## config.mk

```make
export PLATFORM = asap7
export DESIGN_NAME = encoder_4to2_serial_flat
export DESIGN_NICKNAME = d
export VERILOG_FILES = /design/src/rtl/encoder_4to2_serial_pkg.sv /design/src/rtl/encoder_4to2_serial_if.sv /design/src/rtl/encoder_4to2_serial_pri_enc4.sv /design/src/rtl/encoder_4to2_serial.sv /design/src/flat_wrapper.sv
export SDC_FILE = /design/constraint.sdc
export NUM_CORES = 1
export LEC_CHECK = 0
export BUFFER_PORTS_ARGS = -buffer_cell BUFx3_ASAP7_75t_R
export CAP_MARGIN = 20
export CORE_AREA = 1 1 5.1 5.3
export CORNER = WC
export DETAILED_ROUTE_END_ITERATION = 6
export DIE_AREA = 0 0 6.1 6.3
export PLACE_DENSITY = 0.72
export SLEW_MARGIN = 20
export SYNTH_ARGS = -nofsm -noshare
export SYNTH_HDL_FRONTEND = slang
export SYNTH_SLANG_ARGS = --single-unit
```

## constraint.sdc

```tcl
# times in ps, capacitances in fF
create_clock -name clk -period 470 [get_ports clk]
set_input_delay 47 -clock clk [delete_from_list [all_inputs] [get_ports clk]]
set_output_delay 47 -clock clk [all_outputs]
set_load 5 [all_outputs]
```

## src/rtl/encoder_4to2_serial_pkg.sv

```systemverilog
`default_nettype none
// ============================================================================
// Module      : enc_pkg
// Description : Shared widths, FSM state encoding and a decode helper for the
//               serial 4-to-2 priority encoder.
// Revision    : 1.0 - initial release
// ============================================================================
package enc_pkg;

  // Number of request lines (only 4 is supported) and encoded index width
  localparam int N_IN   = 4;
  localparam int CODE_W = $clog2(N_IN);

  // Two-state controller: waiting for a vector, or draining pending bits
  typedef enum logic [0:0] {
    IDLE = 1'b0,
    BUSY = 1'b1
  } state_t;

  // One-hot bit corresponding to an encoded index; used to clear a popped bit
  function automatic logic [N_IN-1:0] idx_to_bit(input logic [CODE_W-1:0] idx);
    logic [N_IN-1:0] v;
    v      = '0;
    v[idx] = 1'b1;
    return v;
  endfunction

endpackage
`default_nettype wire

```

## src/rtl/encoder_4to2_serial_if.sv

```systemverilog
`default_nettype none
// ============================================================================
// Module      : encoder_4to2_serial_if
// Description : Request-side and output-side handshake bundle of the serial
//               4-to-2 encoder. The encoder takes the slave view.
// Revision    : 1.0 - initial release
// ============================================================================
interface encoder_4to2_serial_if;
  import enc_pkg::*;

  logic [N_IN-1:0]   req_in;
  logic              req_valid;
  logic              req_ready;
  logic [CODE_W-1:0] enc_out;
  logic              out_valid;
  logic              out_ready;
  logic              enc_last;
  logic              zero_err;

  // Producer/consumer side (drives requests, accepts indices)
  modport master (
    output req_in, req_valid, out_ready,
    input  req_ready, enc_out, out_valid, enc_last, zero_err
  );

  // Encoder side
  modport slave (
    input  req_in, req_valid, out_ready,
    output req_ready, enc_out, out_valid, enc_last, zero_err
  );

endinterface
`default_nettype wire

```

## src/rtl/encoder_4to2_serial_pri_enc4.sv

```systemverilog
`default_nettype none
// ============================================================================
// Module      : pri_enc4
// Description : Combinational MSB-first priority encoder over the pending
//               mask. Reports the highest set index, whether exactly one bit
//               is set, and whether any bit is set.
// Revision    : 1.0 - initial release
// ============================================================================
module pri_enc4
  import enc_pkg::*;
(
  input  wire logic [N_IN-1:0]   mask,
  output logic      [CODE_W-1:0] idx,
  output logic                   last,
  output logic                   any
);

  logic [N_IN-1:0] w_rest;

  // Highest set bit wins; an empty mask decodes to index 0
  always_comb begin
    idx = '0;
    if (mask[3])      idx = 2'd3;
    else if (mask[2]) idx = 2'd2;
    else if (mask[1]) idx = 2'd1;
    else              idx = 2'd0;
  end

  // Clearing the lowest set bit leaves zero only when a single bit was set
  always_comb begin
    w_rest = mask & (mask - 1'b1);
    any    = |mask;
    last   = any && (w_rest == '0);
  end

endmodule
`default_nettype wire

```

## src/rtl/encoder_4to2_serial.sv

```systemverilog
`default_nettype none
// ============================================================================
// Module      : encoder_4to2_serial
// Description : Accepts a request vector and emits the index of every set bit,
//               one per handshake, highest bit first. An all-zero vector is
//               rejected with a one-cycle zero_err pulse. All outputs are
//               decoded from registered state.
// Revision    : 1.0 - initial release
// ============================================================================
module encoder_4to2_serial #(
  parameter int N_IN   = 4,
  parameter int CODE_W = 2
) (
  input  wire logic             clk,
  input  wire logic             rst_n,
  encoder_4to2_serial_if.slave  bus
);
  import enc_pkg::*;

  state_t              r_state;
  logic [N_IN-1:0]     r_mask;
  logic                r_zero_err;
  // Low throughout reset and set on the first edge after release, so the
  // block refuses requests until it has seen one clean clock.
  logic                r_live;

  logic [CODE_W-1:0]   w_idx;
  logic                w_last;
  logic                w_any;
  logic [N_IN-1:0]     w_pop_bit;

  pri_enc4 u_pri_enc4 (
    .mask (r_mask),
    .idx  (w_idx),
    .last (w_last),
    .any  (w_any)
  );

  assign w_pop_bit = idx_to_bit(w_idx);

  // Controller: accept vectors in IDLE, drain the mask one bit per pop in BUSY
  always_ff @(posedge clk or negedge rst_n) begin
    if (!rst_n) begin
      r_state    <= IDLE;
      r_mask     <= '0;
      r_zero_err <= 1'b0;
      r_live     <= 1'b0;
    end else begin
      r_live     <= 1'b1;
      r_zero_err <= 1'b0;
      case (r_state)
        IDLE: begin
          if (r_live && bus.req_valid) begin
            if (bus.req_in == '0) begin
              r_zero_err <= 1'b1;
            end else begin
              r_mask  <= bus.req_in;
              r_state <= BUSY;
            end
          end
        end
        BUSY: begin
          if (bus.out_ready) begin
            r_mask <= r_mask & ~w_pop_bit;
            // An empty mask in BUSY cannot arise normally; leaving is the
            // safe recovery rather than presenting a phantom index.
            if (w_last || !w_any) begin
              r_state <= IDLE;
            end
          end
        end
        default: begin
          r_state <= IDLE;
          r_mask  <= '0;
        end
      endcase
    end
  end

  // The mask is empty in IDLE, so enc_out/enc_last read 00/0 there
  assign bus.req_ready = r_live && (r_state == IDLE);
  assign bus.out_valid = (r_state == BUSY);
  assign bus.enc_out   = w_idx;
  assign bus.enc_last  = w_last;
  assign bus.zero_err  = r_zero_err;

endmodule
`default_nettype wire

```

## src/flat_wrapper.sv

```systemverilog
// flat-port wrapper written by rule: the top's interface ports become plain ports
module encoder_4to2_serial_flat import enc_pkg::*;
#(
  parameter int N_IN   = 4,
  parameter int CODE_W = 2
)
  (clk, rst_n, bus_req_in, bus_req_valid, bus_out_ready, bus_req_ready, bus_enc_out, bus_out_valid, bus_enc_last, bus_zero_err);
  encoder_4to2_serial_if bus_i ();
  input  wire logic clk;
  input  wire logic rst_n;
  input wire logic [$bits(bus_i.req_in)-1:0] bus_req_in;
  input wire logic [$bits(bus_i.req_valid)-1:0] bus_req_valid;
  input wire logic [$bits(bus_i.out_ready)-1:0] bus_out_ready;
  output wire logic [$bits(bus_i.req_ready)-1:0] bus_req_ready;
  output wire logic [$bits(bus_i.enc_out)-1:0] bus_enc_out;
  output wire logic [$bits(bus_i.out_valid)-1:0] bus_out_valid;
  output wire logic [$bits(bus_i.enc_last)-1:0] bus_enc_last;
  output wire logic [$bits(bus_i.zero_err)-1:0] bus_zero_err;
  assign bus_i.req_in = bus_req_in;
  assign bus_i.req_valid = bus_req_valid;
  assign bus_i.out_ready = bus_out_ready;
  assign bus_req_ready = bus_i.req_ready;
  assign bus_enc_out = bus_i.enc_out;
  assign bus_out_valid = bus_i.out_valid;
  assign bus_enc_last = bus_i.enc_last;
  assign bus_zero_err = bus_i.zero_err;
  encoder_4to2_serial #(.N_IN(N_IN), .CODE_W(CODE_W)) u_core (.clk(clk), .rst_n(rst_n), .bus(bus_i));
endmodule
```

## asap7_excerpts/config.mk

```make
# Excerpt of asap7/config.mk
# The design's config.mk overrides what is set with ?=.
export DONT_USE_CELLS          = *x1p*_ASAP7* *xp*_ASAP7*
export DONT_USE_CELLS          += SDF* ICG*
export IO_PLACER_H             ?= M4
export IO_PLACER_V             ?= M5
export PLACE_DENSITY ?= 0.60
export MIN_ROUTING_LAYER       ?= M2
export MIN_CLK_ROUTING_LAYER   ?= M4
export MAX_ROUTING_LAYER       ?= M7
```

## asap7_excerpts/tech.lef

```lef
# Excerpt of asap7/lef/asap7_tech_1x_201209.lef
LAYER M1
  TYPE ROUTING ;
  DIRECTION VERTICAL ;
  PITCH 0.036 ;
  WIDTH 0.018 ;
END M1
LAYER M2
  TYPE ROUTING ;
  DIRECTION HORIZONTAL ;
  WIDTH 0.018 ;
  PITCH 0.045 0.036 ;
END M2
LAYER M3
  TYPE ROUTING ;
  DIRECTION VERTICAL ;
  PITCH 0.036 ;
  WIDTH 0.018 ;
END M3
LAYER M4
  TYPE ROUTING ;
  DIRECTION HORIZONTAL ;
  PITCH 0.048 ;
  WIDTH 0.024 ;
END M4
LAYER M5
  TYPE ROUTING ;
  DIRECTION VERTICAL ;
  PITCH 0.048 ;
  WIDTH 0.024 ;
END M5
LAYER M6
  TYPE ROUTING ;
  DIRECTION HORIZONTAL ;
  PITCH 0.064 ;
  WIDTH 0.032 ;
END M6
LAYER M7
  TYPE ROUTING ;
  DIRECTION VERTICAL ;
  PITCH 0.064 ;
  WIDTH 0.032 ;
  TYPE ROUTING ;
  DIRECTION VERTICAL ;
END M7
# Excerpt of asap7/lef/asap7sc7p5t_28_R_1x_220121a.lef
SITE asap7sc7p5t
  CLASS CORE ;
  SIZE 0.054 BY 0.270 ;
END asap7sc7p5t
```

## asap7_excerpts/setRC.tcl

```tcl
# Excerpt of asap7/setRC.tcl
# Resistance in kohm and capacitance in fF, per um of wire. Final timing uses extracted values instead.
set_layer_rc -layer M2 -resistance 4.62311E-02 -capacitance 1.84542E-01
set_layer_rc -layer M3 -resistance 3.63251E-02 -capacitance 1.53955E-01
set_layer_rc -layer M4 -resistance 2.03083E-02 -capacitance 1.89434E-01
set_layer_rc -layer M5 -resistance 1.93005E-02 -capacitance 1.71593E-01
set_layer_rc -layer M6 -resistance 1.18619E-02 -capacitance 1.76146E-01
set_layer_rc -layer M7 -resistance 1.25311E-02 -capacitance 1.47030E-01
set_wire_rc -signal -resistance 3.23151E-02 -capacitance 1.73323E-01
set_wire_rc -clock -resistance 5.13971E-02 -capacitance 1.44549E-01
```

## asap7_excerpts/cells.lib

```liberty
/* An excerpt, not the whole library; the values are those that the flow read. Cells: for some kinds
   of gate, the type with the most instances after synthesis (run 1). It also covers part of the
   worst setup path after layout (run 1). Some of that path's arcs have their delay table, in full.
   Where several tables fit an arc's edges, the slowest sets its delay; tables that set no delay on
   this path are left out. All files have the units and conditions of the first. Other cells,
   attributes and tables are omitted. */
/* asap7/lib/NLDM/asap7sc7p5t_INVBUF_RVT_SS_nldm_220122.lib.gz */
library (asap7sc7p5t_INVBUF_RVT_SS_nldm_211120) {
  delay_model : table_lookup;
  capacitive_load_unit (1,ff);
  leakage_power_unit : "1pW";
  time_unit : "1ps";
  voltage_unit : "1V";
  nom_temperature : 100;
  nom_voltage : 0.63;
  operating_conditions (PVT_0P63V_100C) {
    process : 1;
    temperature : 100;
    voltage : 0.63;
  }
  lu_table_template (delay_template_7x7_x1) {
    variable_1 : input_net_transition;
    variable_2 : total_output_net_capacitance;
  }
  cell (BUFx3_ASAP7_75t_R) {
    area : 0.08748;
    pin (Y) {
      direction : output;
      function : "A";
      max_capacitance : 92.16;
      timing () {
        related_pin : "A";
        timing_sense : positive_unate;
        timing_type : combinational;
        cell_fall (delay_template_7x7_x1) {
          index_1 ("5, 10, 20, 40, 80, 160, 320");
          index_2 ("1.44, 2.88, 5.76, 11.52, 23.04, 46.08, 92.16");
          values ( \
            "24.8193, 28.1881, 33.8516, 43.8214, 62.7618, 100.097, 174.548", \
            "26.432, 29.8185, 35.4588, 45.4512, 64.3912, 101.754, 176.216", \
            "30.0864, 33.4763, 39.1304, 49.1311, 68.0859, 105.434, 179.877", \
            "37.0392, 40.4033, 46.0787, 56.0753, 74.8951, 112.239, 186.67", \
            "47.6339, 51.3206, 57.2445, 67.4644, 86.3942, 123.388, 197.774", \
            "61.529, 65.5229, 72.0153, 82.5057, 101.724, 138.992, 212.794", \
            "79.2514, 83.8899, 91.0093, 102.165, 121.673, 158.937, 233.361" \
          );
        }
      }
    }
    pin (A) {
      direction : input;
      capacitance : 0.587707;
    }
  }
  cell (INVx1_ASAP7_75t_R) {
    area : 0.04374;
    leakage_power () {
      value : 707.158;
    }
    pin (Y) {
      direction : output;
      function : "!A";
      max_capacitance : 46.08;
    }
    pin (A) {
      direction : input;
      capacitance : 0.578766;
    }
  }
}
/* asap7/lib/NLDM/asap7sc7p5t_SEQ_RVT_SS_nldm_220123.lib */
library (asap7sc7p5t_SEQ_RVT_SS_nldm_220123) {
  cell (DFFASRHQNx1_ASAP7_75t_R) {
    area : 0.37908;
    leakage_power () {
      value : 4004.39;
    }
    pin (QN) {
      direction : output;
      function : "IQN";
      max_capacitance : 46.08;
    }
    pin (CLK) {
      direction : input;
      capacitance : 0.433982;
    }
    pin (D) {
      direction : input;
      capacitance : 0.527811;
    }
    pin (RESETN) {
      direction : input;
      capacitance : 0.704025;
    }
    pin (SETN) {
      direction : input;
      capacitance : 1.02641;
    }
    ff (IQN,IQNN) {
      clear : "!SETN";
      clocked_on : "CLK";
      next_state : "!D";
      preset : "!RESETN";
    }
  }
}
/* asap7/lib/NLDM/asap7sc7p5t_SIMPLE_RVT_SS_nldm_211120.lib.gz */
library (asap7sc7p5t_SIMPLE_RVT_SS_nldm_211120) {
  lu_table_template (delay_template_7x7_x1) {
    variable_1 : input_net_transition;
    variable_2 : total_output_net_capacitance;
  }
  cell (AND3x1_ASAP7_75t_R) {
    area : 0.08748;
    leakage_power () {
      value : 1507.8;
    }
    pin (Y) {
      direction : output;
      function : "(A * B * C)";
      max_capacitance : 46.08;
    }
    pin (A) {
      direction : input;
      capacitance : 0.548668;
    }
    pin (B) {
      direction : input;
      capacitance : 0.511133;
    }
    pin (C) {
      direction : input;
      capacitance : 0.510343;
    }
  }
  cell (NAND2x1_ASAP7_75t_R) {
    area : 0.08748;
    leakage_power () {
      value : 1019.9;
    }
    pin (Y) {
      direction : output;
      function : "(!A) + (!B)";
      max_capacitance : 46.08;
    }
    pin (A) {
      direction : input;
      capacitance : 0.924899;
    }
    pin (B) {
      direction : input;
      capacitance : 0.924444;
    }
  }
  cell (XOR2x2_ASAP7_75t_R) {
    area : 0.16038;
    pin (Y) {
      direction : output;
      function : "(A * !B) + (!A * B)";
      max_capacitance : 92.16;
      timing () {
        related_pin : "B";
        timing_sense : positive_unate;
        timing_type : combinational;
        when : "!A";
        cell_fall (delay_template_7x7_x1) {
          index_1 ("5, 10, 20, 40, 80, 160, 320");
          index_2 ("1.44, 2.88, 5.76, 11.52, 23.04, 46.08, 92.16");
          values ( \
            "40.0681, 45.6265, 54.6293, 70.0737, 98.7059, 154.795, 266.484", \
            "41.4099, 46.9765, 55.9751, 71.4292, 100.062, 156.144, 267.84", \
            "43.7918, 49.3594, 58.36, 73.8197, 102.449, 158.55, 270.237", \
            "48.8182, 54.4002, 63.3976, 78.8618, 107.516, 163.541, 275.221", \
            "57.4808, 63.1645, 72.2694, 87.8805, 116.607, 172.651, 284.334", \
            "69.8479, 75.9453, 85.4894, 101.426, 130.349, 186.54, 298.201", \
            "86.9655, 93.6107, 103.833, 120.37, 149.684, 206.007, 317.966" \
          );
        }
      }
    }
    pin (A) {
      direction : input;
      capacitance : 0.847255;
    }
    pin (B) {
      direction : input;
      capacitance : 0.901156;
    }
  }
}
```

## Word level (Yosys, flattened, before mapping)

Index checks and enable logic that the tools add are counted.

- Add/sub/neg operators: 1
- $lt $le $gt $ge: 2
- Equality and inequality tests: 3
- Mux-type cells: 17
- Bitwise operators: 4
- Reductions and logical operators: 10

Operators with widths:

| operator | number |
|---|---|
| two-way mux 4 bit | 3 |
| two-way mux 1 bit | 9 |
| AND 4 bit | 2 |
| logical NOT 4 bit | 2 |
| case mux 4 bit (2 select lines) | 1 |
| logical AND 1 bit | 4 |
| two-way mux 2 bit | 2 |
| inequality test 2 bit (second input constant) | 2 |
| inverter 4 bit | 1 |
| OR reduction 4 bit | 1 |
| subtractor 4 x 1 -> 4 bit (second input constant) | 1 |
| less-than comparator 2 x 3 -> 1 bit (second input constant) | 1 |
| AND reduction 3 bit | 1 |
| demux 1 bit (select 2 bit) | 1 |
| greater-or-equal comparator 2 x 1 -> 1 bit (second input constant) | 1 |
| inequality test 2 x 1 -> 1 bit (second input constant) | 1 |
| case mux 1 bit (2 select lines) | 1 |
| logical NOT 1 bit | 1 |
| logical OR 1 bit | 1 |
| inverter 1 bit | 1 |

- Flip-flop bits (word level): 7
- Output and inout bits: 6
- Logic and storage cells: 41

## Longest topological paths before layout

Gate-level depths: netlist (run 1).

- Depth in word-level cells: 11
- Depth in mapped cells: 5
- Mapped depth without buffers: 4

## Hierarchy

Synthesis (run 1) repeated with hierarchy kept, for this count alone.

- Cells, all modules: 55
- Area, all modules: 6.780 um2

Modules (own cells, without submodules):

| module | instances | cells an instance | area an instance (um2) |
|---|---|---|---|
| encoder_4to2_serial | 1 | 45 | 5.774 |
| pri_enc4 | 1 | 10 | 1.006 |

## Worst setup path before layout (run 1)

Ideal clock, no wire load.

- Path kind: register to output
- Start: register u_core.r_mask[1]
- End: output bus_enc_last
- Data arrival time: 285.1 ps
- Slack: 137.9 ps
- Stages on the path, launching flop included: 6
- Cell sequence: DFFASRHQNx1 > BUFx4f > XOR2x2 > AND2x2 > OA21x2 > AO21x1

- Longest elaborated chain between the ends: 4
- Elaborated cells between the ends (all ways): 5
- Classes of those cells: 1 x add/sub; 1 x bitwise; 3 x reduce/logical

RTL lines:

| element | RTL line | source |
|---|---|---|
| start, declared | encoder_4to2_serial.sv:21 | `logic [N_IN-1:0] r_mask;` |
| start signal, assigned | encoder_4to2_serial.sv:57 | `r_mask <= bus.req_in;` |
| start signal, assigned | encoder_4to2_serial.sv:64 | `r_mask <= r_mask & ~w_pop_bit;` |
| subtractor 4 x 1 -> 4 bit | encoder_4to2_serial_pri_enc4.sv:31 | `w_rest = mask & (mask - 1'b1);` |
| AND 4 bit | encoder_4to2_serial_pri_enc4.sv:31 |  |
| logical NOT 4 bit | encoder_4to2_serial_pri_enc4.sv:33 | `last = any && (w_rest == '0);` |
| logical AND 1 bit (*) | encoder_4to2_serial_pri_enc4.sv:33 |  |
| end, declared | flat_wrapper.sv:17 | `output wire logic [$bits(bus_i.enc_last)-1:0] bus_enc_last;` |

Mark *: on every way between the ends. The rest lies on a longest branch, timed or not.

## Worst setup path after layout (run 1)

- Start: register u_core.r_mask[3]
- End: output bus_enc_last

Same word-level chain as after synthesis.

## Cells and area after synthesis (run 1), for the excerpt's cell types

Cells by type:

| cell | number | area of all instances (um2) |
|---|---|---|
| DFFASRHQNx1 | 7 | 2.654 |
| INVx1 | 6 | 0.262 |
| AND3x1 | 5 | 0.437 |
| NAND2x1 | 3 | 0.262 |
| XOR2x2 | 1 | 0.160 |
| BUFx3 | 1 | 0.087 |
| other types (20) | 28 | 3.062 |
| all cells | 51 | 6.926 |

## Cell delays on the worst setup path of the routed design (run 1)

Extracted parasitics: loads include the wires, and delays are computed at the effective capacitance, not at the whole load.

- Path kind: register to output
- Clock arrival at the launching flip-flop: 54.7 ps

Arc by arc:

| cell | pins | edges | wire delay to the input (ps) | input transition (ps) | load (fF) | cell delay (ps) | arrival at the output (ps) |
|---|---|---|---|---|---|---|---|
| DFFASRHQNx1 | CLK -> QN | rise -> fall | 0.0 | 23.9 | 6.02 | 132.6 | 187.3 |
| XOR2x2 | B -> Y | fall -> fall | 0.2 | 91.0 | 0.50 | 55.5 | 242.9 |
| AND2x2 | B -> Y | fall -> fall | 0.0 | 15.9 | 0.59 | 29.4 | 272.4 |
| OA21x2 | A2 -> Y | fall -> fall | 0.0 | 13.9 | 0.66 | 35.7 | 308.2 |
| AO21x1 | B -> Y | fall -> fall | 0.1 | 13.8 | 0.62 | 32.8 | 341.0 |
| BUFx3 | A -> Y | fall -> fall | 0.0 | 14.5 | 5.13 | 35.6 | 376.6 |

- Data arrival time: 377.1 ps
- Data required time: 423.0 ps
- Slack: 45.9 ps

==> results of run 1 <==
[final cells by class]
| cell class | count | share of cell area [%] |
|---|---|---|
| Clock buffer | 4 | 3.15 |
| Tap cell | 30 | 9.45 |
| Inverter | 7 | 3.46 |
| Timing Repair Buffer | 16 | 14.6 |
| Sequential cell | 7 | 28.7 |
| Tie cell | 8 | 3.78 |
| Multi-Input combinational cell | 32 | 36.9 |
[final timing paths]
| check | startpoint | end | slack (ps) | cells after the start |
|---|---|---|---|---|
| max | u_core.r_mask[3]$_DFFE_PN0P_ | bus_enc_last | 46 | 5 |
| min | rst_n | u_core.r_mask[0]$_DFFE_PN0P_ | 5 | 2 |
| max reg2reg | u_core.r_mask[3]$_DFFE_PN0P_ | u_core.r_mask[0]$_DFFE_PN0P_ | 106 | 5 |
| min reg2reg | u_core.r_mask[0]$_DFFE_PN0P_ | u_core.r_mask[0]$_DFFE_PN0P_ | 107 | 1 |
| max in group asynchronous | rst_n | u_core.bus.out_valid$_DFF_PN0_ | 448 | 2 |
| min in group clk | bus_req_valid | u_core.bus.zero_err$_DFF_PN0_ | 14 | 2 |
[flip-flops by register name (all words and copies together), names as in the netlist]
name / flops
u_core.r_mask: 4
u_core.bus.out_valid: 1
u_core.bus.zero_err: 1
u_core.r_live: 1
[what timing repair did]
| action | in CTS | in global routing |
|---|---|---|
| resized for setup | 0 | 0 |
| setup endpoints to repair | 0 | 0 |
| hold buffers | 1 | 0 |
| endpoints found under the hold margin | 7 | 0 |
[metal layers]
layer / routed length (um) / part of all wire (%) / GRT usage, %
M2: 42 / 37 / 9.02
M7: 0 / 0 / 0
M6: 0 / 0 / 0
M5: 10 / 8.7 / 3.59
M3: 54 / 47 / 7.57
M4: 7 / 6.1 / 1.03
[per-stage QoR]
stage	setup slack (ps)	instance area, um^2	util (%)	power (mW)	instances
after floorplan	138	7.23	-	0.0808	58
after global placement	107	8.89	54.2	0.0889	99
after detailed placement	106	8.89	54.2	0.0891	99
after CTS	46.1	9.26	56.4	0.101	104
after global routing	36.8	9.26	56.4	0.104	104
final	45.9	9.26	56.4	0.100	104
[synthesized netlist by cell type]
cell type | count | area share (%)
XOR2x2 | 1 | 2.3
BUFx6f | 2 | 4.2
NAND2x1 | 3 | 3.8
OA211x2 | 2 | 3.4
NOR3x1 | 1 | 2.3
OR4x1 | 1 | 1.5
BUFx3 | 1 | 1.3
NOR2x1 | 2 | 2.5
OR3x1 | 2 | 2.5
AO21x1 | 2 | 2.5
BUFx4f | 1 | 1.7
INVx2 | 1 | 0.84
DFFASRHQNx1 | 7 | 38
AOI21x1 | 2 | 3.4
TIEHIx1 | 1 | 0.63
OR3x2 | 1 | 1.5
AND2x2 | 3 | 3.8
OA21x2 | 1 | 1.5
AOI211x1 | 1 | 2.5
AO221x1 | 1 | 2.1
NOR2x2 | 1 | 2.1
OAI21x1 | 1 | 1.7
INVx1 | 6 | 3.8
AND4x2 | 1 | 1.7
MAJx2 | 1 | 1.9
AND3x1 | 5 | 6.3
[power by group]
group	internal, mW	switching [mW]	leakage, nW
combinational	0.0298	0.0285	66.9
sequential	0.0197	0.0103	16.2
clock	0.00665	0.00505	3.77
[cells by family (layout without fill, tap and decap cells)]
group	count (synthesis)	after routing	share of synthesized area, %
buffers and inverters	11	27	11.8
AOI/OAI and AO/OA	10	10	17.1
DFF	7	7	38.3
xor gates and xnor gates	1	1	2.32
adders and majority gates	1	1	1.89
other	1	8	0.632
and+or+nand+nor	20	20	28.0
[critical path, stage by stage (launching register included)]
cell and delay [ps]:
DFFASRHQNx1 133, XOR2x2 55, AND2x2 29, OA21x2 36, AO21x1 33, BUFx3 36
==> summary.md, run 1 <==
| Metric | Value |
|---|---|
| Clk buf depth | 2 |
| Fill cells | 95 |
| Area growth syn-to-layout | 33.7% |
| Slew Limit Headroom | 54.2% |
| H-tree Lvls | 1 |
| Outcome | finished, final reports clean |
| Critical Path AT | 377 ps |
| Period utilisation layout | 90.2% |
| Port bufs | 13 |
| Sink Count | 7 |
| Vias | 498 |
| Placement Rows | 15 |
| Initial DRC count | 11 |
| First-pass GRT wire length | 204 um |
| Core area | 16.4 um^2 |
| DRC violations left | 0 |
| Starting Density | 42.2% |
| Netlist cell types | 26 |
| Routability congestion estimate | 0.460 |
| Ant diodes | 0 |
| Most frequent cells in the layout | 13 x BUFx3, 8 x TIEHIx1, 7 x BUFx2, 7 x DFFASRHQNx1, 6 x INVx1 |
| Worst path required time | 423 ps |
| WL final | 115 um |
| FF+latch area | 2.65 um^2 |
| Post-CTS Setup Inserts | 0 |
| Fmax achieved | 2360 MHz |
| Critical Path Sink Type | output pin |
| Final Skew | 3.73 ps |
| Largest net degree at the start of global routing | 11 |
| CTS tree | built |
| # IOs | 14 |
| Yosys warns | 1 |
| Seq/Total Area, Yosys | 38.3% |
| Final Slew Violations | 0 |
| Avg Inst Size Synth | 0.136 um^2 |
| Max-Cap Viols | 0 |
| Power per Cell Area | 10,800 mW/mm^2 |
| DIE AREA | 38.4 um^2 |
| Final min period | 424 ps |
| Most common cell after layout, fill and taps aside | BUFx3 |
| Worst setup SP type | register |
| RSZ-0062 raised after global routing | false |
| Worst Tran Pin Value | 146 ps |
| Yosys reg bits | 7 |
| Vias in the first global route | 504 |
| Die Span Y | 6.30 um |
| Static Leak | 86.9 nW |
| Cells after Synth | 51 |
| Antenna-violating nets left | 0 |
| Final setup viols | 0 |
| Drt wl/cell | 1.11 um |
| All-Layer GR Usage | 4.28% |
| Share of post-route cells with drive strength above 1 | 43.2% |
| Hold slack | 4.89 ps |
| Post-Syn Area | 6.93 um^2 |
| Multi-input gate area | 3.41 um^2 |
| Die X | 6.10 um |
| Grt ovf | 0 |
| Root buf cell | BUFx2 |
| Post-Route Setup TNS | 0 ps |
| Vias per Instance | 4.79 |
| Clock latency reported for the late side of the worst-skew pair | 55 ps |
| Critical path peak fanout | 7 |
| Clock transition at path regs | 24 ps |
| 1st-pass router iterations | 2 |
| Worst vdd ir | 2.80 mV |
| Hpwl dp | 93.5 um |
| Critical path class | register to output pin |
| Final Hold Fails | 0 |
| Final net count | 83 |
| Total CTS buffers | 3 |
| Hold WC Path Type | input port to async pin |
No activity file was read; power rests on OpenSTA's default activity.
==> run 2, diff against run 1 <==
Settings changed: RECOVER_POWER from default to 50.
==> summary.md, run 2 (synthesis results as in run 1) <==
| Metric | Value |
|---|---|
| Outcome | finished, final reports clean (unchanged) |
| Most common cell after layout, fill and taps aside | BUFx3 (unchanged) |
| Most frequent cells in the layout | 11 x BUFx3, 9 x BUFx2, 8 x TIEHIx1 (was 13 x BUFx3, 8 x TIEHIx1, 7 x BUFx2, 7 x DFFASRHQNx1, 6 x INVx1) |
| Root buf cell | BUFx2 (unchanged) |
| CTS tree | built (unchanged) |
| Total CTS buffers | 3 (unchanged) |
| Clock latency reported for the late side of the worst-skew pair | 55 ps (about the same) |
| Final Slew Violations | 0 (unchanged) |
| Area growth syn-to-layout | 33.3% (was 33.7%) |
| All-Layer GR Usage | 4.28% (unchanged) |
| Critical Path Sink Type | output pin (unchanged) |
| Period utilisation layout | 90.2% (unchanged) |
| Sink Count | 7 (unchanged) |
| Power per Cell Area | 10,800 mW/mm^2 (about the same) |
| Drt wl/cell | 1.11 um (unchanged) |
| First-pass GRT wire length | 204 um (unchanged) |
| Register bank with the most flops | u_core.r_mask (unchanged) |
| Final Skew | 3.73 ps (unchanged) |
| Ant diodes | 0 (unchanged) |
| Max FFs per register | 4 (unchanged) |
| Core area | 16.4 um^2 (unchanged) |
| CP Buf/Inv Count | 1 (unchanged) |
| Clock transition at path regs | 24 ps (about the same) |
| Die Span Y | 6.30 um (unchanged) |
| Worst path required time | 423 ps (about the same) |
| Final Hold Fails | 0 (unchanged) |
| Placement Setup Slack | 106 ps (unchanged) |
| Initial DRC count | 11 (unchanged) |
| # IOs | 14 (unchanged) |
| H-tree Lvls | 1 (unchanged) |
| Worst Tran Pin Value | 146 ps (unchanged) |
| Hpwl dp | 93.5 um (unchanged) |
| DRC violations left | 0 (unchanged) |
| Critical path class | register to output pin (unchanged) |
| RSZ-0062 raised after global routing | false (unchanged) |
| Final Util | 56.3% (was 56.4%) |
| Largest net degree at the start of global routing | 11 (unchanged) |
| Total chip power | 0.100 mW (about the same) |
| Port bufs | 13 (unchanged) |
| CP max stage delay | 133 ps (about the same) |
| 1st-pass router iterations | 2 (unchanged) |
| Final min period | 424 ps (unchanged) |
| Placement Rows | 15 (unchanged) |
| Fill cells | 97 (was 95) |
| Final setup viols | 0 (unchanged) |
| Critical path peak fanout | 7 (unchanged) |
| Final WS setup | 45.9 ps (unchanged) |
| Static Leak | 85.3 nW (was 86.9 nW) |
| Fmax achieved | 2360 MHz (unchanged) |
| Clk buf depth | 2 (unchanged) |
| Final net count | 83 (unchanged) |
| Hold WC Path Type | input port to async pin (unchanged) |
| Die X | 6.10 um (unchanged) |
| Critical-path top delay cell | DFFASRHQNx1 (unchanged) |
| Antenna-violating nets left | 0 (unchanged) |
| Worst setup SP type | register (unchanged) |
| DIE AREA | 38.4 um^2 (unchanged) |
| WL final | 115 um (unchanged) |
| Starting Density | 42.2% (unchanged) |
| Vias in the first global route | 504 (unchanged) |
| Share of post-route cells with drive strength above 1 | 43.2% (unchanged) |
| Max-Cap Viols | 0 (unchanged) |
| Slew Limit Headroom | 54.2% (unchanged) |
| Cell chain of the critical path | XOR2x2, AND2x2, OA21x2, AO21x1, BUFx3 (unchanged) |
| Cell family with most CP delay | flip-flops (unchanged) |
| Grt ovf | 0 (unchanged) |
| Vias | 498 (unchanged) |
| Vias per Instance | 4.79 (unchanged) |
| Worst vdd ir | 2.80 mV (about the same) |
| Critical Path AT | 377 ps (about the same) |
| Hold slack | 9.60 ps (was 4.89 ps) |
| Post-Route Setup TNS | 0 ps (unchanged) |
| Routability congestion estimate | 0.460 (unchanged) |
[run 2: changes by cell type in the layout (fill, tap and decap cells not counted)]
cell | previous run | this run
BUFx2 | 7 | 9
BUFx3 | 13 | 11
[run 2: timing repair]
| item | CTS | global route |
|---|---|---|
| hold endpoints to repair | 7 | 0 |
| setup buffers | 0 | 0 |
| gates resized for setup | 0 | 0 |
| hold buffers | 1 | 0 |
[run 2: final cells by class]
class / instances / area [um^2] / share of cell area, %
Multi-Input combinational cell: 32 / 3.41 / 37.0
Tie cell: 8 / 0.350 / 3.79
Tap cell: 30 / 0.875 / 9.48
Sequential cell: 7 / 2.65 / 28.8
Clock buffer: 4 / 0.292 / 3.16
Timing Repair Buffer: 16 / 1.33 / 14.4
Inverter: 7 / 0.321 / 3.48
[run 2: worst paths after layout]
check	startpoint	endpoint	slack [ps]	depth (start not counted)
worst max-delay path	u_core.r_mask[3]$_DFFE_PN0P_	bus_enc_last	46	5
worst min-delay path	rst_n	u_core.r_mask[0]$_DFFE_PN0P_	10	2
worst max register to register	u_core.r_mask[3]$_DFFE_PN0P_	u_core.r_mask[0]$_DFFE_PN0P_	106	5
worst min register to register	u_core.r_mask[0]$_DFFE_PN0P_	u_core.r_mask[0]$_DFFE_PN0P_	107	1
max in group asynchronous	rst_n	u_core.bus.out_valid$_DFF_PN0_	443	2
min in group clk	bus_req_valid	u_core.bus.zero_err$_DFF_PN0_	14	2
[run 2: power by group]
part,total [mW],internal (mW),switching [mW],leakage (nW)
clock network,0.0117,0.00665,0.00505,3.77
logic,0.0582,0.0297,0.0285,65.3
registers,0.0300,0.0197,0.0103,16.2
[run 2: per-layer routing]
layer | share of wire [%] | GRT usage, % | wire length [um]
M2 | 37 | 9.02 | 43
M3 | 47 | 7.57 | 54
M4 | 6.1 | 1.03 | 7
M5 | 8.7 | 3.59 | 10
M6 | 0 | 0 | 0
M7 | 0 | 0 | 0
[run 2: metrics by stage]
| step | cells | area, um^2 |
|---|---|---|
| after global placement | 99 | 8.89 |
| after global routing | 104 | 9.23 |
| after CTS | 104 | 9.26 |
| final | 104 | 9.23 |
| after detailed placement | 99 | 8.89 |
| after floorplan | 58 | 7.23 |
==> run 3, diff against run 2 <==
Settings changed: PLACE_DENSITY 0.72 to 0.71, SYNTH_HIERARCHICAL from default to 1, SYNTH_MINIMUM_KEEP_SIZE from default to 0.
==> summary.md, run 3 <==
| Metric | Value |
|---|---|
| Period utilisation layout | 83.5% (was 90.2%) |
| Vias per Instance | 5.03 (was 4.79) |
| Total CTS buffers | 3 (unchanged) |
| Post-Route Setup TNS | 0 ps (unchanged) |
| Vias | 548 (was 498) |
| Antenna-violating nets left | 0 (unchanged) |
| Synth top area cells | DFFASRHQNx1 39%, AO21x1 7.7%, INVx1 7.7% (was DFFASRHQNx1 38%, AND3x1 6.3%, BUFx6f 4.2%) |
| Post-Syn Area | 6.78 um^2 (was 6.93 um^2) |
| Largest net degree at the start of global routing | 9 (was 11) |
| Top cell type's share of synthesized area | 39.1% (was 38.3%) |
| Critical path class | register to output pin (unchanged) |
| Routability congestion estimate | 0.539 (was 0.460) |
| Netlist cell types | 20 (was 26) |
| Hpwl dp | 99.5 um (was 93.5 um) |
| Post-synth ARST share | 100% (unchanged) |
| # IOs | 14 (unchanged) |
| Seq/Total Area, Yosys | 39.1% (was 38.3%) |
| Root buf cell | BUFx2 (unchanged) |
| Worst vdd ir | 2.41 mV (was 2.80 mV) |
| Worst setup SP type | register (unchanged) |
| Synth area leader | DFFASRHQNx1 (unchanged) |
| First-pass GRT wire length | 210 um (was 204 um) |
| Fmax achieved | 2550 MHz (was 2360 MHz) |
| Placement Rows | 15 (unchanged) |
| Post-Layout Cell Count | 109 (was 104) |
| Hold slack | 11.8 ps (was 9.60 ps) |
| Final setup viols | 0 (unchanged) |
| Initial DRC count | 3 (was 11) |
| Critical Path AT | 346 ps (was 377 ps) |
| Max FFs per register | 4 (unchanged) |
| Starting Density | 41.3% (was 42.2%) |
| Top-count cell post-synth | INVx1 (was DFFASRHQNx1) |
| CTS tree | built (unchanged) |
| Post-CTS Setup Inserts | 0 (unchanged) |
| Sink Count | 7 (unchanged) |
| Clock latency reported for the late side of the worst-skew pair | 53 ps (was 55 ps) |
| DRC violations left | 0 (unchanged) |
| Total chip power | 0.107 mW (was 0.100 mW) |
| Max-Cap Viols | 0 (unchanged) |
| Grt ovf | 0 (unchanged) |
| Core area | 16.4 um^2 (unchanged) |
| Worst Tran Pin Value | 118 ps (was 146 ps) |
| RSZ-0062 raised after global routing | false (unchanged) |
| Critical Path Sink Type | output pin (unchanged) |
| Yosys reg bits | 7 (unchanged) |
| Multi-input gate area | 3.37 um^2 (was 3.41 um^2) |
| Clk buf depth | 2 (unchanged) |
| WL M4 | 11 um (was 7 um) |
| Final Hold Fails | 0 (unchanged) |
| Primary FF master, synth | DFFASRHQNx1 (unchanged) |
| Final min period | 393 ps (was 424 ps) |
| DIE AREA | 38.4 um^2 (unchanged) |
| Hold WC Path Type | input port to async pin (unchanged) |
| M3 Routed Length | 57 um (was 54 um) |
| Commonest cells post-synth | 12 x INVx1, 7 x DFFASRHQNx1, 6 x AO21x1 (was 7 x DFFASRHQNx1, 6 x INVx1, 5 x AND3x1) |
| Critical path peak fanout | 4 (was 7) |
| Final Slew Violations | 0 (unchanged) |
| Clock transition at path regs | 22 ps (was 24 ps) |
| Avg Inst Size Synth | 0.123 um^2 (was 0.136 um^2) |
| Port bufs | 13 (unchanged) |
| Cells after DPL | 104 (was 99) |
| Wl on M2 | 42 um (was 43 um) |
| Outcome | finished, final reports clean (unchanged) |
| Slew Limit Headroom | 63.2% (was 54.2%) |
| Power per Cell Area | 11,500 mW/mm^2 (was 10,800 mW/mm^2) |
| Register bank with the most flops | u_core/r_mask (was u_core.r_mask) |
| All-Layer GR Usage | 4.41% (was 4.28%) |
| Worst path required time | 423 ps (about the same) |
| Most common cell after layout, fill and taps aside | INVx1 (was BUFx3) |
| Fill cells | 95 (was 97) |
| Final Skew | 3.20 ps (was 3.73 ps) |
| Placement Setup Slack | 97.7 ps (was 106 ps) |
| Most frequent cells in the layout | 12 x INVx1, 11 x BUFx3, 8 x TIEHIx1 (was 11 x BUFx3, 9 x BUFx2, 8 x TIEHIx1) |
| Cells after Synth | 55 (was 51) |
| FF+latch area | 2.65 um^2 (unchanged) |
| WL final | 118 um (was 115 um) |
| Vias in the first global route | 537 (was 504) |
| Die Span Y | 6.30 um (unchanged) |
| Share of post-route cells with drive strength above 1 | 41.8% (was 43.2%) |
| 1st-pass router iterations | 2 (unchanged) |
| H-tree Lvls | 1 (unchanged) |
| Yosys warns | 34 (was 1) |
| Ant diodes | 0 (unchanged) |
| Final net count | 88 (was 83) |
| Final WS setup | 77.4 ps (was 45.9 ps) |
| Static Leak | 88.6 nW (was 85.3 nW) |
| Area growth syn-to-layout | 37.4% (was 33.3%) |
| Die X | 6.10 um (unchanged) |
| Drt wl/cell | 1.08 um (was 1.11 um) |
run 3: cell count changes after synthesis, moves of 2 or more:
| cell | before | now |
|---|---|---|
| AO21x1 | 2 | 6 |
| INVx1 | 6 | 12 |
| BUFx6f | 2 | 0 |
| NAND2x1 | 3 | 1 |
| OA21x2 | 1 | 4 |
| OR3x1 | 2 | 4 |
| AND3x1 | 5 | 1 |
| OR4x2 | 0 | 2 |
| OA211x2 | 2 | 4 |
run 3: power by group:
| part | internal, mW | leakage [nW] | switching (mW) |
|---|---|---|---|
| registers | 0.0211 | 17.2 | 0.00473 |
| clock network | 0.00664 | 3.77 | 0.00460 |
| logic | 0.0331 | 67.6 | 0.0367 |
run 3: critical path, cell delays in order, from the launching register on:
cell,delay (ps)
DFFASRHQNx1,108
INVx1,44
XNOR2x1,42
AO21x1,36
OAI21x1,20
BUFx3,42
run 3: through the flow:
step / instance area, um^2 / utilization [%]
6_report: 9.32 / 56.8
3_3_place_gp: 8.98 / 54.8
4_1_cts: 9.35 / 57.0
5_1_grt: 9.32 / 56.8
2_1_floorplan: 7.09 / -
3_5_place_dp: 8.98 / 54.8
run 3: routing by layer:
layer  up-vias  global-route usage (%)  share of wire [%]
M1         221                       -                  -
M2         289                    8.39                 36
M3          29                    8.14                 48
M4           9                    2.29                9.3
M5           0                    3.05                5.9
M6           0                       0                  0
M7           -                       0                  0
run 3: final cells by class:
| class | count | area share, % |
|---|---|---|
| inverter | 13 | 6.42 |
| clock buffer | 4 | 3.13 |
| tie | 8 | 3.76 |
| tap | 30 | 9.39 |
| timing repair buffer | 14 | 12.7 |
| multi-input combinational | 33 | 36.2 |
| sequential | 7 | 28.5 |
run 3: worst paths after layout:
path,slack [ps],startpoint,end,cells after the start
max reg2reg,91,u_core/r_mask[3]$_DFFE_PN0P_,u_core/r_mask[0]$_DFFE_PN0P_,6
min,12,rst_n,u_core/r_mask[2]$_DFFE_PN0P_,2
min in group clk,15,bus_req_valid,u_core/bus.zero_err$_DFF_PN0_,2
max,77,u_core/r_mask[0]$_DFFE_PN0P_,bus_enc_last,5
min reg2reg,94,u_core/r_mask[0]$_DFFE_PN0P_,u_core/r_mask[0]$_DFFE_PN0P_,1
max in group asynchronous,441,rst_n,u_core/bus.zero_err$_DFF_PN0_,2
run 3: timing repair:
action                    4_1_cts  5_1_grt
resized for setup               0        0
hold buffers                    1        0
hold endpoints to repair        7        0
run 3: cells by family (layout without fill, tap and decap cells):
group | after synthesis | in the layout | synth area share [%]
AOI/OAI and AO/OA | 17 | 17 | 25.8
and+or+nand+nor | 15 | 15 | 21.3
buffers and inverters | 14 | 31 | 10.5
DFF | 7 | 7 | 39.1
other | 1 | 8 | 0.645
xor gates and xnor gates | 1 | 1 | 2.58
